$ cat config.mk
export PLATFORM = ihp-sg13g2
export DESIGN_NAME = control_sequencer
export DESIGN_NICKNAME = d
export VERILOG_FILES = /design/src/rtl/control_sequencer.sv
export SDC_FILE = /design/constraint.sdc
export NUM_CORES = 1
export LEC_CHECK = 0
export BUFFER_PORTS_ARGS = -buffer_cell sg13g2_buf_2
export CORE_AREA = 20 20 83 86
export DETAILED_ROUTE_END_ITERATION = 16
export DIE_AREA = 0 0 103 106
export REMOVE_ABC_BUFFERS = 1
export SYNTH_ARGS = -nofsm -noshare
export SYNTH_HDL_FRONTEND = slang
export SYNTH_SLANG_ARGS = --single-unit
$ cat constraint.sdc
create_clock -name clk -period 1 [get_ports clk]
set_clock_uncertainty 0.2 [all_clocks]
set_input_delay 0.05 -clock clk [delete_from_list [all_inputs] [get_ports clk]]
set_output_delay 0.05 -clock clk [all_outputs]
set_load 0.01 [all_outputs]
$ cat src/rtl/control_sequencer.sv
// Microcoded control unit: a 0-4 step counter plus a combinational decode of
// opcode/step/flags into the control word for the 8-bit computer datapath.
module control_sequencer (
  input  logic       clk,
  input  logic       rst,
  input  logic [3:0] instr,
  input  logic       FZ,
  input  logic       FC,
  output logic       HLT,
  output logic       MI,
  output logic       RI,
  output logic       RO,
  output logic       IO,
  output logic       II,
  output logic       AI,
  output logic       AO,
  output logic       EO,
  output logic       SU,
  output logic       BI,
  output logic       OI,
  output logic       CE,
  output logic       CO,
  output logic       J,
  output logic       FI,
  output logic [2:0] step
);

  localparam logic [3:0] OP_NOP = 4'b0000;
  localparam logic [3:0] OP_LDA = 4'b0001;
  localparam logic [3:0] OP_ADD = 4'b0010;
  localparam logic [3:0] OP_SUB = 4'b0011;
  localparam logic [3:0] OP_STA = 4'b0100;
  localparam logic [3:0] OP_LDI = 4'b0101;
  localparam logic [3:0] OP_JMP = 4'b0110;
  localparam logic [3:0] OP_JC  = 4'b0111;
  localparam logic [3:0] OP_JZ  = 4'b1000;
  localparam logic [3:0] OP_OUT = 4'b1110;
  localparam logic [3:0] OP_HLT = 4'b1111;

  typedef struct packed {
    logic hlt;
    logic mi;
    logic ri;
    logic ro;
    logic io;
    logic ii;
    logic ai;
    logic ao;
    logic eo;
    logic su;
    logic bi;
    logic oi;
    logic ce;
    logic co;
    logic j;
    logic fi;
  } ctrl_t;

  typedef enum logic {
    RUN    = 1'b0,
    HALTED = 1'b1
  } mode_e;

  logic [2:0] step_q;
  logic [2:0] step_d;
  logic [2:0] last_step;
  mode_e      mode_q;
  mode_e      mode_d;
  ctrl_t      ctrl;

  always_ff @(posedge clk) begin
    if (rst) begin
      step_q <= 3'd0;
      mode_q <= RUN;
    end else begin
      step_q <= step_d;
      mode_q <= mode_d;
    end
  end

  // Final step index per opcode; undefined opcodes fall into the 3-cycle NOP case.
  always_comb begin
    last_step = 3'd2;
    case (instr)
      OP_LDA, OP_STA: last_step = 3'd3;
      OP_ADD, OP_SUB: last_step = 3'd4;
      default:        last_step = 3'd2;
    endcase
  end

  always_comb begin
    step_d = step_q;
    mode_d = mode_q;
    if (mode_q == RUN) begin
      if (step_q == 3'd2 && instr == OP_HLT) begin
        mode_d = HALTED;
      end else if (step_q >= last_step) begin
        step_d = 3'd0;
      end else begin
        step_d = step_q + 3'd1;
      end
    end
  end

  always_comb begin
    ctrl = '0;
    if (rst) begin
      ctrl = '0;
    end else if (mode_q == HALTED) begin
      ctrl.hlt = 1'b1;
    end else begin
      case (step_q)
        3'd0: begin
          ctrl.co = 1'b1;
          ctrl.mi = 1'b1;
        end
        3'd1: begin
          ctrl.ro = 1'b1;
          ctrl.ii = 1'b1;
          ctrl.ce = 1'b1;
        end
        3'd2: begin
          case (instr)
            OP_LDA, OP_ADD, OP_SUB, OP_STA: begin
              ctrl.io = 1'b1;
              ctrl.mi = 1'b1;
            end
            OP_LDI: begin
              ctrl.io = 1'b1;
              ctrl.ai = 1'b1;
            end
            OP_JMP: begin
              ctrl.io = 1'b1;
              ctrl.j  = 1'b1;
            end
            OP_JC: begin
              ctrl.io = 1'b1;
              ctrl.j  = FC;
            end
            OP_JZ: begin
              ctrl.io = 1'b1;
              ctrl.j  = FZ;
            end
            OP_OUT: begin
              ctrl.ao = 1'b1;
              ctrl.oi = 1'b1;
            end
            OP_HLT:  ctrl.hlt = 1'b1;
            OP_NOP:  ctrl = '0;
            default: ctrl = '0;
          endcase
        end
        3'd3: begin
          case (instr)
            OP_LDA: begin
              ctrl.ro = 1'b1;
              ctrl.ai = 1'b1;
            end
            OP_ADD, OP_SUB: begin
              ctrl.ro = 1'b1;
              ctrl.bi = 1'b1;
            end
            OP_STA: begin
              ctrl.ao = 1'b1;
              ctrl.ri = 1'b1;
            end
            default: ctrl = '0;
          endcase
        end
        3'd4: begin
          if (instr == OP_ADD || instr == OP_SUB) begin
            ctrl.eo = 1'b1;
            ctrl.ai = 1'b1;
            ctrl.fi = 1'b1;
            ctrl.su = (instr == OP_SUB);
          end
        end
        default: ctrl = '0;
      endcase
    end
  end

  assign step = rst ? 3'd0 : step_q;
  assign HLT  = ctrl.hlt;
  assign MI   = ctrl.mi;
  assign RI   = ctrl.ri;
  assign RO   = ctrl.ro;
  assign IO   = ctrl.io;
  assign II   = ctrl.ii;
  assign AI   = ctrl.ai;
  assign AO   = ctrl.ao;
  assign EO   = ctrl.eo;
  assign SU   = ctrl.su;
  assign BI   = ctrl.bi;
  assign OI   = ctrl.oi;
  assign CE   = ctrl.ce;
  assign CO   = ctrl.co;
  assign J    = ctrl.j;
  assign FI   = ctrl.fi;

endmodule

==> flow_summary.ini, run 1 <==
[placement]
dpl_cell_area_um2 = 1220
placed_cells = 123
port_buffers = 26
place.gp.congestion = 0.526
hpwl_mm = 2.26

[timing]
period_minus_slack_ns = 1.16
relSlewSlack_pct = 93.6
rsz0062_at_grt = yes
finalSetupViolations = 19
hold_violations = 0
timing.final.crit_share_pct = 116
max_freq_mhz = 861
drv_fanout = 0
report.final.slew_viol_count = 0
setup_ws_ns = -0.162
worst_pin_slew_ns = 0.159

[power]
seq_power_share_pct = 47.5
switching_share_pct = 25.9
cell_internal_pwr_uw = 367
power_switching_uw = 128
ir_worst_vdd_v = 0.00491
comb_power_share_pct = 32.9
p_leak_nw = 149
power_frac_clock_pct = 19.6
power.density_nw_per_um2 = 342

[logic_synthesis]
ys_ff_latch = 4
syn_inst = 67
seq_area_frac_synth_pct = 24.9
synth_area_um2 = 786
synth_cell_types = 25
syn_avg_cell_area_um2 = 11.7
synth_warnings = 1

[clock_network]
tritoncts = built
cts_buffers = 3
path_clk_slew_ns = 0.03
clock_latency_ns = 0.13
root_buffer = buf_2
cts_num_sinks = 4
cts.htree.levels = 1
postCtsHoldBufs = 0
clk_path_buf_depth = 2

[cells_and_area]
syn2layout_area_growth_pct = 84.3
postLayoutCellArea_um2 = 1450
num-nets-final = 144
fin_cells = 134
drive_gt1_share_pct = 45.5
antenna_cells = 0

[detailed_routing]
wl_metal2_mm = 1.59
drt_iter0_drc = 40
drt_first_pass_iters = 3
routedWlPerCell_um = 20.8
wl_metal3_mm = 1.16
wl_metal4_um = 40
drtAntennaViolNets = 0
drc = 0
routed_wl_mm = 2.79
via_per_inst = 4.97
vias = 666

[global_route]
grtUsagemetal3_pct = 5.07
grtUsagemetal2_pct = 10.4
grt_usage_pct = 3.66
top_usage_layer = Metal2
grt_use_metal4_pct = 0
antenna_found_initial = 0
grt-ovfl-total = 0
grt_max_degree = 8
grt_pass1_wl_mm = 4.33
grt_pass1_vias = 703

[setup_path]
path_class = flop to output pin
crit_top_cell = buf_2
endpoint_kind = output pin
crit_arrival_ns = 0.91
worstPathMaxFanout = 3
required_ns = 0.75
worst-path-buf-inv = 3
crit_slowest_cell = dfrbpq_2
cpLargestDelayFamily = simple AND/OR/NAND/NOR gates
crit_path_start_kind = flop
crit_chain = buf_2 -> nor3_2 -> buf_1 -> and2_2 -> and2_1 -> buf_2
slowest_delay_ns = 0.19

[floorplan]
io_pins = 27
rows = 16
nWellTaps = 0
die_y_um = 106
initial_core_util_pct = 20.8
die_x_um = 103
core_area_um2 = 3770
dieArea_um2 = 10900

[job]
max_cap_violations = 0

[status]
violations = negative setup slack
status = complete, but fails checks

[min_path]
hp-class = primary input to flop
## sequential cells by signal, indices dropped and copies added (netlist names)
| register | cells |
|---|---|
| step_q | 3 |
| mode_q | 1 |
## power by group through the flow
stage	combinational (mW)	clock, mW	sequential, mW
4_1_cts	0.142	0.101	0.233
3_5_place_dp	0.130	0	0.234
3_3_place_gp	0.127	0	0.234
2_1_floorplan	0.0525	0	0.235
6_report	0.163	0.0970	0.236
5_1_grt	0.180	0.111	0.236
## what timing repair did
item,4_1_cts,5_1_grt
pin swaps,5,7
gates resized for setup,10,22
setup buffers,7,5
endpoints found under the setup margin,19,22
hold endpoints to repair,0,0
## synthesized netlist by cell type
library cell	number	area, µm²
a21o_1	2	25.4
a21oi_1	4	36.3
a21oi_2	1	14.5
a22oi_1	1	10.8
and2_1	3	27.2
buf_1	2	14.5
buf_8	1	23.6
dfrbpq_1	4	196
inv_1	7	38.1
nand2_1	4	29.0
nand2b_1	2	18.1
nand3_1	4	36.3
nand3b_1	2	25.4
nand4_1	1	10.9
nor2_1	8	58.1
nor2b_1	2	18.1
nor3_1	3	27.2
nor3_2	1	16.3
nor4_1	3	32.7
o21ai_1	5	45.4
or2_1	2	18.1
or3_1	1	12.7
or4_1	1	14.5
tiehi	1	7.26
xnor2_1	2	29.0
## cells in the final DEF, fill, tap and decap left out
cell       n
buf_2     35
buf_1     30
inv_1      5
o21ai_1    5
nor2_1     4
a21oi_2    4
nor2_2     4
nand3_1    4
dfrbpq_2   4
tiehi      4
nand2_2    3
nand3b_1   2
nor3_2     2
xnor2_1    2
nor4_2     2
or2_1      2
nor3_1     2
and2_1     2
a21o_1     2
buf_8      2
nor2b_1    1
or3_1      1
inv_2      1
nand2b_2   1
nor4_1     1
inv_4      1
nor2b_2    1
nand2b_1   1
and2_2     1
nand4_1    1
a21oi_1    1
nand2_1    1
or4_1      1
a22oi_1    1
## area by class of cell
class | count | area [µm²]
inverters | 7 | 45.4
flip-flops and latches | 4 | 203
repair buffers | 64 | 555
clock buffers | 3 | 27.2
tie cells | 4 | 29.0
multi-input cells | 52 | 588
fillers | 269 | 2330
## metal layers
metal | vias to the layer above | share of wire (%)
Metal5 | - | 0
Metal4 | 0 | 1.4
Metal3 | 6 | 42
Metal2 | 298 | 57
Metal1 | 362 | -
## path summary, 6_finish.rpt
path | startpoint | slack, ns | to | cells after the start
worst max-delay path | mode_q$_SDFF_PP0_ | -0.16 | SU | 6
worst min register to register | mode_q$_SDFF_PP0_ | 0.20 | step_q[0]$_SDFFE_PP0P_ | 2
worst max register to register | step_q[2]$_SDFFE_PP0P_ | -0.10 | step_q[1]$_SDFFE_PP0P_ | 5
worst min-delay path | rst | 0.03 | mode_q$_SDFF_PP0_ | 3
## stage by stage
stage	setup slack, ns	total power [mW]	hold slack [ns]	setup TNS (ns)	utilization, %
floorplan	-0.0380	0.288	-0.0973	-0.0380	-
global placement	-0.0143	0.361	0.112	-0.0346	32.5
detailed placement	-0.0424	0.364	0.111	-0.242	32.5
CTS	-0.165	0.476	0.00727	-2.20	35.5
global route	-0.254	0.527	0.0253	-3.59	38.4
finish	-0.162	0.496	0.0273	-2.00	38.4
## tightest hold or removal path, stage by stage
cell and delay [ns]:
buf_2 0.07, buf_1 0.15, a21oi_2 0.05
## cells by family after synthesis
| kind of cell | after synthesis | share of synthesized area, % |
|---|---|---|
| flip-flops | 4 | 24.9 |
| other | 1 | 0.924 |
| AND/OR/NAND/NOR | 37 | 43.9 |
| XOR/XNOR | 2 | 3.70 |
| AO/OA/AOI/OAI | 13 | 16.9 |
| buffers and inverters | 10 | 9.70 |
No activity file was read; power rests on OpenSTA's default activity.
==> run 2, diff against run 1 <==
--- a/config.mk
+++ b/config.mk
@@ -6,10 +6,11 @@
 export NUM_CORES = 1
 export LEC_CHECK = 0
 export BUFFER_PORTS_ARGS = -buffer_cell sg13g2_buf_2
-export CORE_AREA = 20 20 83 86
+export CORE_AREA = 18 18 81 84
 export DETAILED_ROUTE_END_ITERATION = 16
-export DIE_AREA = 0 0 103 106
+export DIE_AREA = 0 0 99 102
 export REMOVE_ABC_BUFFERS = 1
+export SETUP_SLACK_MARGIN = 0.02
 export SYNTH_ARGS = -nofsm -noshare
 export SYNTH_HDL_FRONTEND = slang
 export SYNTH_SLANG_ARGS = --single-unit
==> run 2 against run 1 <==
- the run still ends with negative setup slack unresolved
- cell count rose by 4.5%
- global-route usage is 0.43 points higher
- total power up 0.15%
- critical path type unchanged
- die area decreased by 7.5%
- sequential share of layout area shrank 0.62 points
- fmax grew 2.1%
- critical endpoint unchanged
- clock power is 4% higher
- register-to-register slack gained 0.02 ns
- design area is 4.6% higher
- sequential power barely moved
- non-clock buffer count grew 6
==> flow_summary.ini, run 2 (same netlist as run 1, synthesis figures left out) <==
[status]
status = complete, but fails checks
violations = negative setup slack

[detailed_routing]
wl_metal4_um = 26
drt_iter0_drc = 65
wl_metal3_mm = 1.24
vias = 679
wl_metal2_mm = 1.59
drc = 0
drtAntennaViolNets = 0
via_per_inst = 4.85
drt_first_pass_iters = 4
routedWlPerCell_um = 20.4
routed_wl_mm = 2.86

[power]
comb_power_share_pct = 32.0
power_frac_clock_pct = 20.3
switching_share_pct = 26.5
design_power_total_uw = 497
ir_worst_vdd_v = 0.00394
seq_power_share_pct = 47.7
cell_internal_pwr_uw = 365
p_leak_nw = 161
power_switching_uw = 131
power.density_nw_per_um2 = 328

[floorplan]
initial_core_util_pct = 19.6
nWellTaps = 0
io_pins = 27
rows = 17
dieArea_um2 = 10100
die_y_um = 102
die_x_um = 99
core_area_um2 = 4010

[setup_path]
worstPathMaxFanout = 4
crit_arrival_ns = 0.89
crit_slowest_cell = dfrbpq_2
crit_path_start_kind = flop
r2r_cells = 5
endpoint_kind = output pin
path_class = flop to output pin
crit_chain = buf_8 -> nor4_2 -> and2_2 -> and2_1 -> buf_2
required_ns = 0.75
slowest_delay_ns = 0.21

[placement]
dpl_cell_area_um2 = 1220
hpwl_mm = 2.13
port_buffers = 26
place.gp.congestion = 0.489
placed_cells = 122

[timing]
drv_fanout = 0
report.final.slew_viol_count = 0
holdWs_ns = 0.0168
finalSetupViolations = 18
hold_violations = 0
setup_ws_ns = -0.138
worst_pin_slew_ns = 0.152
rsz0062_at_grt = yes
timing.final.crit_share_pct = 114
max_freq_mhz = 879
relSlewSlack_pct = 93.9
period_minus_slack_ns = 1.14

[global_route]
grt_pass1_vias = 692
grt_pass1_wl_mm = 4.49
grt_usage_pct = 4.09
grt-ovfl-total = 0
grt_max_degree = 7
antenna_found_initial = 0

[clock_network]
tritoncts = built
cts.htree.levels = 1
root_buffer = buf_2
clock_latency_ns = 0.14
postCtsHoldBufs = 0
path_clk_slew_ns = 0.03
cts_buffers = 3
clk_path_buf_depth = 2
cts_num_sinks = 4

[cells_and_area]
fin_util_pct = 37.8
num-nets-final = 150
largest_register = step_q
fin_cells = 140
layout_common_cells = buf_2 (35), buf_1 (35), inv_1 (6)
multi_input_area_um2 = 601
drive_gt1_share_pct = 44.3
postLayoutCellArea_um2 = 1520
largest_reg_flops = 3
fill_cells = 287
largestRegisters = step_q x3, mode_q x1
syn2layout_area_growth_pct = 92.8
ff_latch_area_um2 = 203
antenna_cells = 0

[min_path]
min_path_cells = 3
hp-class = primary input to flop

[job]
max_cap_violations = 0
[run 2: per-layer routing]
metal / vias to the layer above / global-route usage, % / part of all wire, %
Metal2: 298 / 11.0 / 56
Metal3: 6 / 5.87 / 43
Metal1: 375 / - / -
Metal4: 0 / 0 / 0.91
Metal5: - / 0 / 0
[run 2: critical path, delay by kind of cell, from the launching register on]
family | cells | cell delay (ns)
buffers and inverters | 2 | 0.16
flip-flops | 1 | 0.21
AND/OR/NAND/NOR | 3 | 0.37
[run 2: path summary, 6_finish.rpt]
kind | start | endpoint | slack (ns)
setup / recovery | step_q[1]$_SDFFE_PP0P_ | SU | -0.14
hold / removal | rst | step_q[2]$_SDFFE_PP0P_ | 0.02
setup reg to reg | step_q[2]$_SDFFE_PP0P_ | step_q[1]$_SDFFE_PP0P_ | -0.08
hold reg to reg | mode_q$_SDFF_PP0_ | step_q[2]$_SDFFE_PP0P_ | 0.23
[run 2: repair_timing]
| item | in CTS | in global routing |
|---|---|---|
| pin swaps | 11 | 11 |
| endpoints found under the setup margin | 20 | 22 |
| resized for setup | 11 | 22 |
| setup buffers | 13 | 4 |
[run 2: layout make-up]
type / instances / area share [%]
multi-input cells: 52 / 39.6
flip-flops and latches: 4 / 13.4
repair buffers: 70 / 40.6
inverters: 7 / 2.63
tie cells: 4 / 1.92
clock buffers: 3 / 1.80
[run 2: power by group through the flow]
stage	registers (mW)	clock network, mW	logic [mW]
floorplan	0.235	0	0.0525
global placement	0.233	0	0.127
detailed placement	0.234	0	0.127
CTS	0.232	0.103	0.140
global route	0.237	0.113	0.176
finish	0.237	0.101	0.159
[run 2: metrics by stage]
step | setup WS, ns | TNS (ns)
finish | -0.138 | -1.84
global route | -0.233 | -3.32
CTS | -0.156 | -2.14
detailed placement | -0.0863 | -0.275
global placement | -0.0312 | -0.0514
floorplan | -0.0380 | -0.0380
==> run 3, diff against run 2 <==
--- a/config.mk
+++ b/config.mk
@@ -6,9 +6,12 @@
 export NUM_CORES = 1
 export LEC_CHECK = 0
 export BUFFER_PORTS_ARGS = -buffer_cell sg13g2_buf_2
+export CELL_PAD_IN_SITES_DETAIL_PLACEMENT = 1
+export CELL_PAD_IN_SITES_GLOBAL_PLACEMENT = 2
 export CORE_AREA = 18 18 81 84
 export DETAILED_ROUTE_END_ITERATION = 16
 export DIE_AREA = 0 0 99 102
+export PLACE_DENSITY_LB_ADDON = 0.1
 export REMOVE_ABC_BUFFERS = 1
 export SETUP_SLACK_MARGIN = 0.02
 export SYNTH_ARGS = -nofsm -noshare
==> run 3 against run 2 <==
- the flow still finishes with violations (negative setup slack)
- combinational power fell by 6%
- flip-flop and latch count did not move
- clock-buffer cell count did not move
- cell count fell by 4.3%
- design area fell by 1.8%
- first-iteration DRC count fell by 15%
- critical endpoint is now HLT
==> flow_summary.ini, run 3 (same netlist as run 1, synthesis figures left out) <==
[status]
status = complete, but fails checks
violations = negative setup slack

[timing]
relSlewSlack_pct = 95.1
rsz0062_at_grt = yes
period_minus_slack_ns = 1.15
max_freq_mhz = 869
drv_fanout = 0
report.final.slew_viol_count = 0
finalSetupTns_ns = -1.59
finalSetupViolations = 18
worst_pin_slew_ns = 0.124
hold_violations = 0
timing.final.crit_share_pct = 115
setup_ws_ns = -0.151

[placement]
placed_cells = 123
hpwl_mm = 2.34
place.gp.congestion = 0.491
port_buffers = 26

[global_route]
antenna_found_initial = 0
grt_usage_pct = 4.01
grt_pass1_wl_mm = 4.44
grt_max_degree = 8
grt-ovfl-total = 0
grt_pass1_vias = 710

[setup_path]
crit_path_start_kind = flop
crit_chain = nand2b_2 -> or4_1 -> a21oi_2 -> buf_1 -> buf_2
cpLargestDelayFamily = simple AND/OR/NAND/NOR gates
crit_slowest_cell = dfrbpq_2
worst_r2r_endpoint = mode_q$_SDFF_PP0_
slowest_delay_ns = 0.20
worst-path-buf-inv = 2
regToRegStartpoint = step_q[2]$_SDFFE_PP0P_
path_class = flop to output pin
r2r_cells = 6
worstPathMaxFanout = 3
endpoint_kind = output pin
required_ns = 0.75
crit_arrival_ns = 0.90
reg2reg_slack_ns = -0.12

[min_path]
min_path_cells = 3
min_to = mode_q$_SDFF_PP0_
hp-class = primary input to flop
min_from = rst

[power]
comb_power_share_pct = 30.8
power_frac_clock_pct = 20.5
power.density_nw_per_um2 = 326
seq_power_share_pct = 48.6
cell_internal_pwr_uw = 357
p_leak_nw = 151
ir_worst_vdd_v = 0.00260
power_switching_uw = 128
switching_share_pct = 26.4

[cells_and_area]
largestRegisters = step_q x3, mode_q x1
num-nets-final = 144
fill_cells = 332
largest_reg_flops = 3
largest_register = step_q
layout_commonest_cell = buf_2
fin_cells = 134
multi_input_area_um2 = 597
antenna_cells = 0
syn2layout_area_growth_pct = 89.4
drive_gt1_share_pct = 44.0
ff_latch_area_um2 = 203
layout_common_cells = buf_2 (32), buf_1 (30), inv_1 (6)

[floorplan]
dieArea_um2 = 10100
die_x_um = 99
nWellTaps = 0
initial_core_util_pct = 19.6
rows = 17
io_pins = 27
die_y_um = 102
core_area_um2 = 4010

[detailed_routing]
wl_metal3_mm = 1.19
drt_first_pass_iters = 4
drt_iter0_drc = 55
wl_metal4_um = 40
drtAntennaViolNets = 0
routedWlPerCell_um = 21.1
drc = 0
via_per_inst = 4.75
routed_wl_mm = 2.83
wl_metal2_mm = 1.60
vias = 636

[clock_network]
path_clk_slew_ns = 0.03
cts.htree.levels = 1
cts_num_sinks = 4
cts_buffers = 3
clk_path_buf_depth = 2
root_buffer = buf_2
tritoncts = built
clock_latency_ns = 0.14

[job]
max_cap_violations = 0
-- run 3: power groups by stage --
stage          logic [mW]  registers (mW)  clock network (mW)
3_5_place_dp        0.131           0.235                   0
4_1_cts             0.147           0.235               0.103
2_1_floorplan      0.0525           0.235                   0
6_report            0.150           0.236              0.0996
3_3_place_gp        0.132           0.235                   0
5_1_grt             0.169           0.236               0.114
-- run 3: area by class of cell --
type | count | share of cell area, %
sequential | 4 | 13.7
multi-input combinational | 52 | 40.1
timing repair buffer | 64 | 39.8
clock buffer | 3 | 1.83
tie | 4 | 1.95
inverter | 7 | 2.68
-- run 3: how the worst max path moves through the flow --
stage                                   to                   start  cells past startpoint
global route                           HLT  step_q[2]$_SDFFE_PP0P_                      5
CTS                                    HLT  step_q[2]$_SDFFE_PP0P_                      5
floorplan           step_q[1]$_SDFFE_PP0P_  step_q[1]$_SDFFE_PP0P_                      4
global placement                        RI  step_q[0]$_SDFFE_PP0P_                      5
finish                                 HLT  step_q[2]$_SDFFE_PP0P_                      5
detailed placement                      RI  step_q[2]$_SDFFE_PP0P_                      5
-- run 3: worst min-delay path: cells and delay by family --
| family | cells | cell delay [ns] |
|---|---|---|
| buffers and inverters | 2 | 0.21 |
| AO/OA/AOI/OAI | 1 | 0.05 |
-- run 3: through the flow --
step	instance area [µm²]	hold slack, ns	util, %	setup WS, ns	total power [mW]
CTS	1390	0.0168	34.7	-0.165	0.485
global route	1490	0.0397	37.1	-0.222	0.519
global placement	1230	-0.000566	30.6	-0.0292	0.367
detailed placement	1230	0.00916	30.6	-0.0582	0.366
finish	1490	0.0125	37.1	-0.151	0.485
floorplan	769	-0.0973	-	-0.0380	0.288
-- run 3: what timing repair did --
item | in CTS | in global routing
pin swaps | 13 | 10
gates resized for setup | 15 | 16
hold endpoints to repair | 1 | 0
hold buffers | 1 | 0
setup buffers | 6 | 3
endpoints found under the setup margin | 21 | 21
-- run 3: layer usage --
layer | up-vias | GRT usage, % | part of all wire, %
Metal5 | - | 0 | 0
Metal4 | 0 | 0 | 1.4
Metal3 | 5 | 5.87 | 42
Metal2 | 271 | 10.6 | 57
Metal1 | 360 | - | -
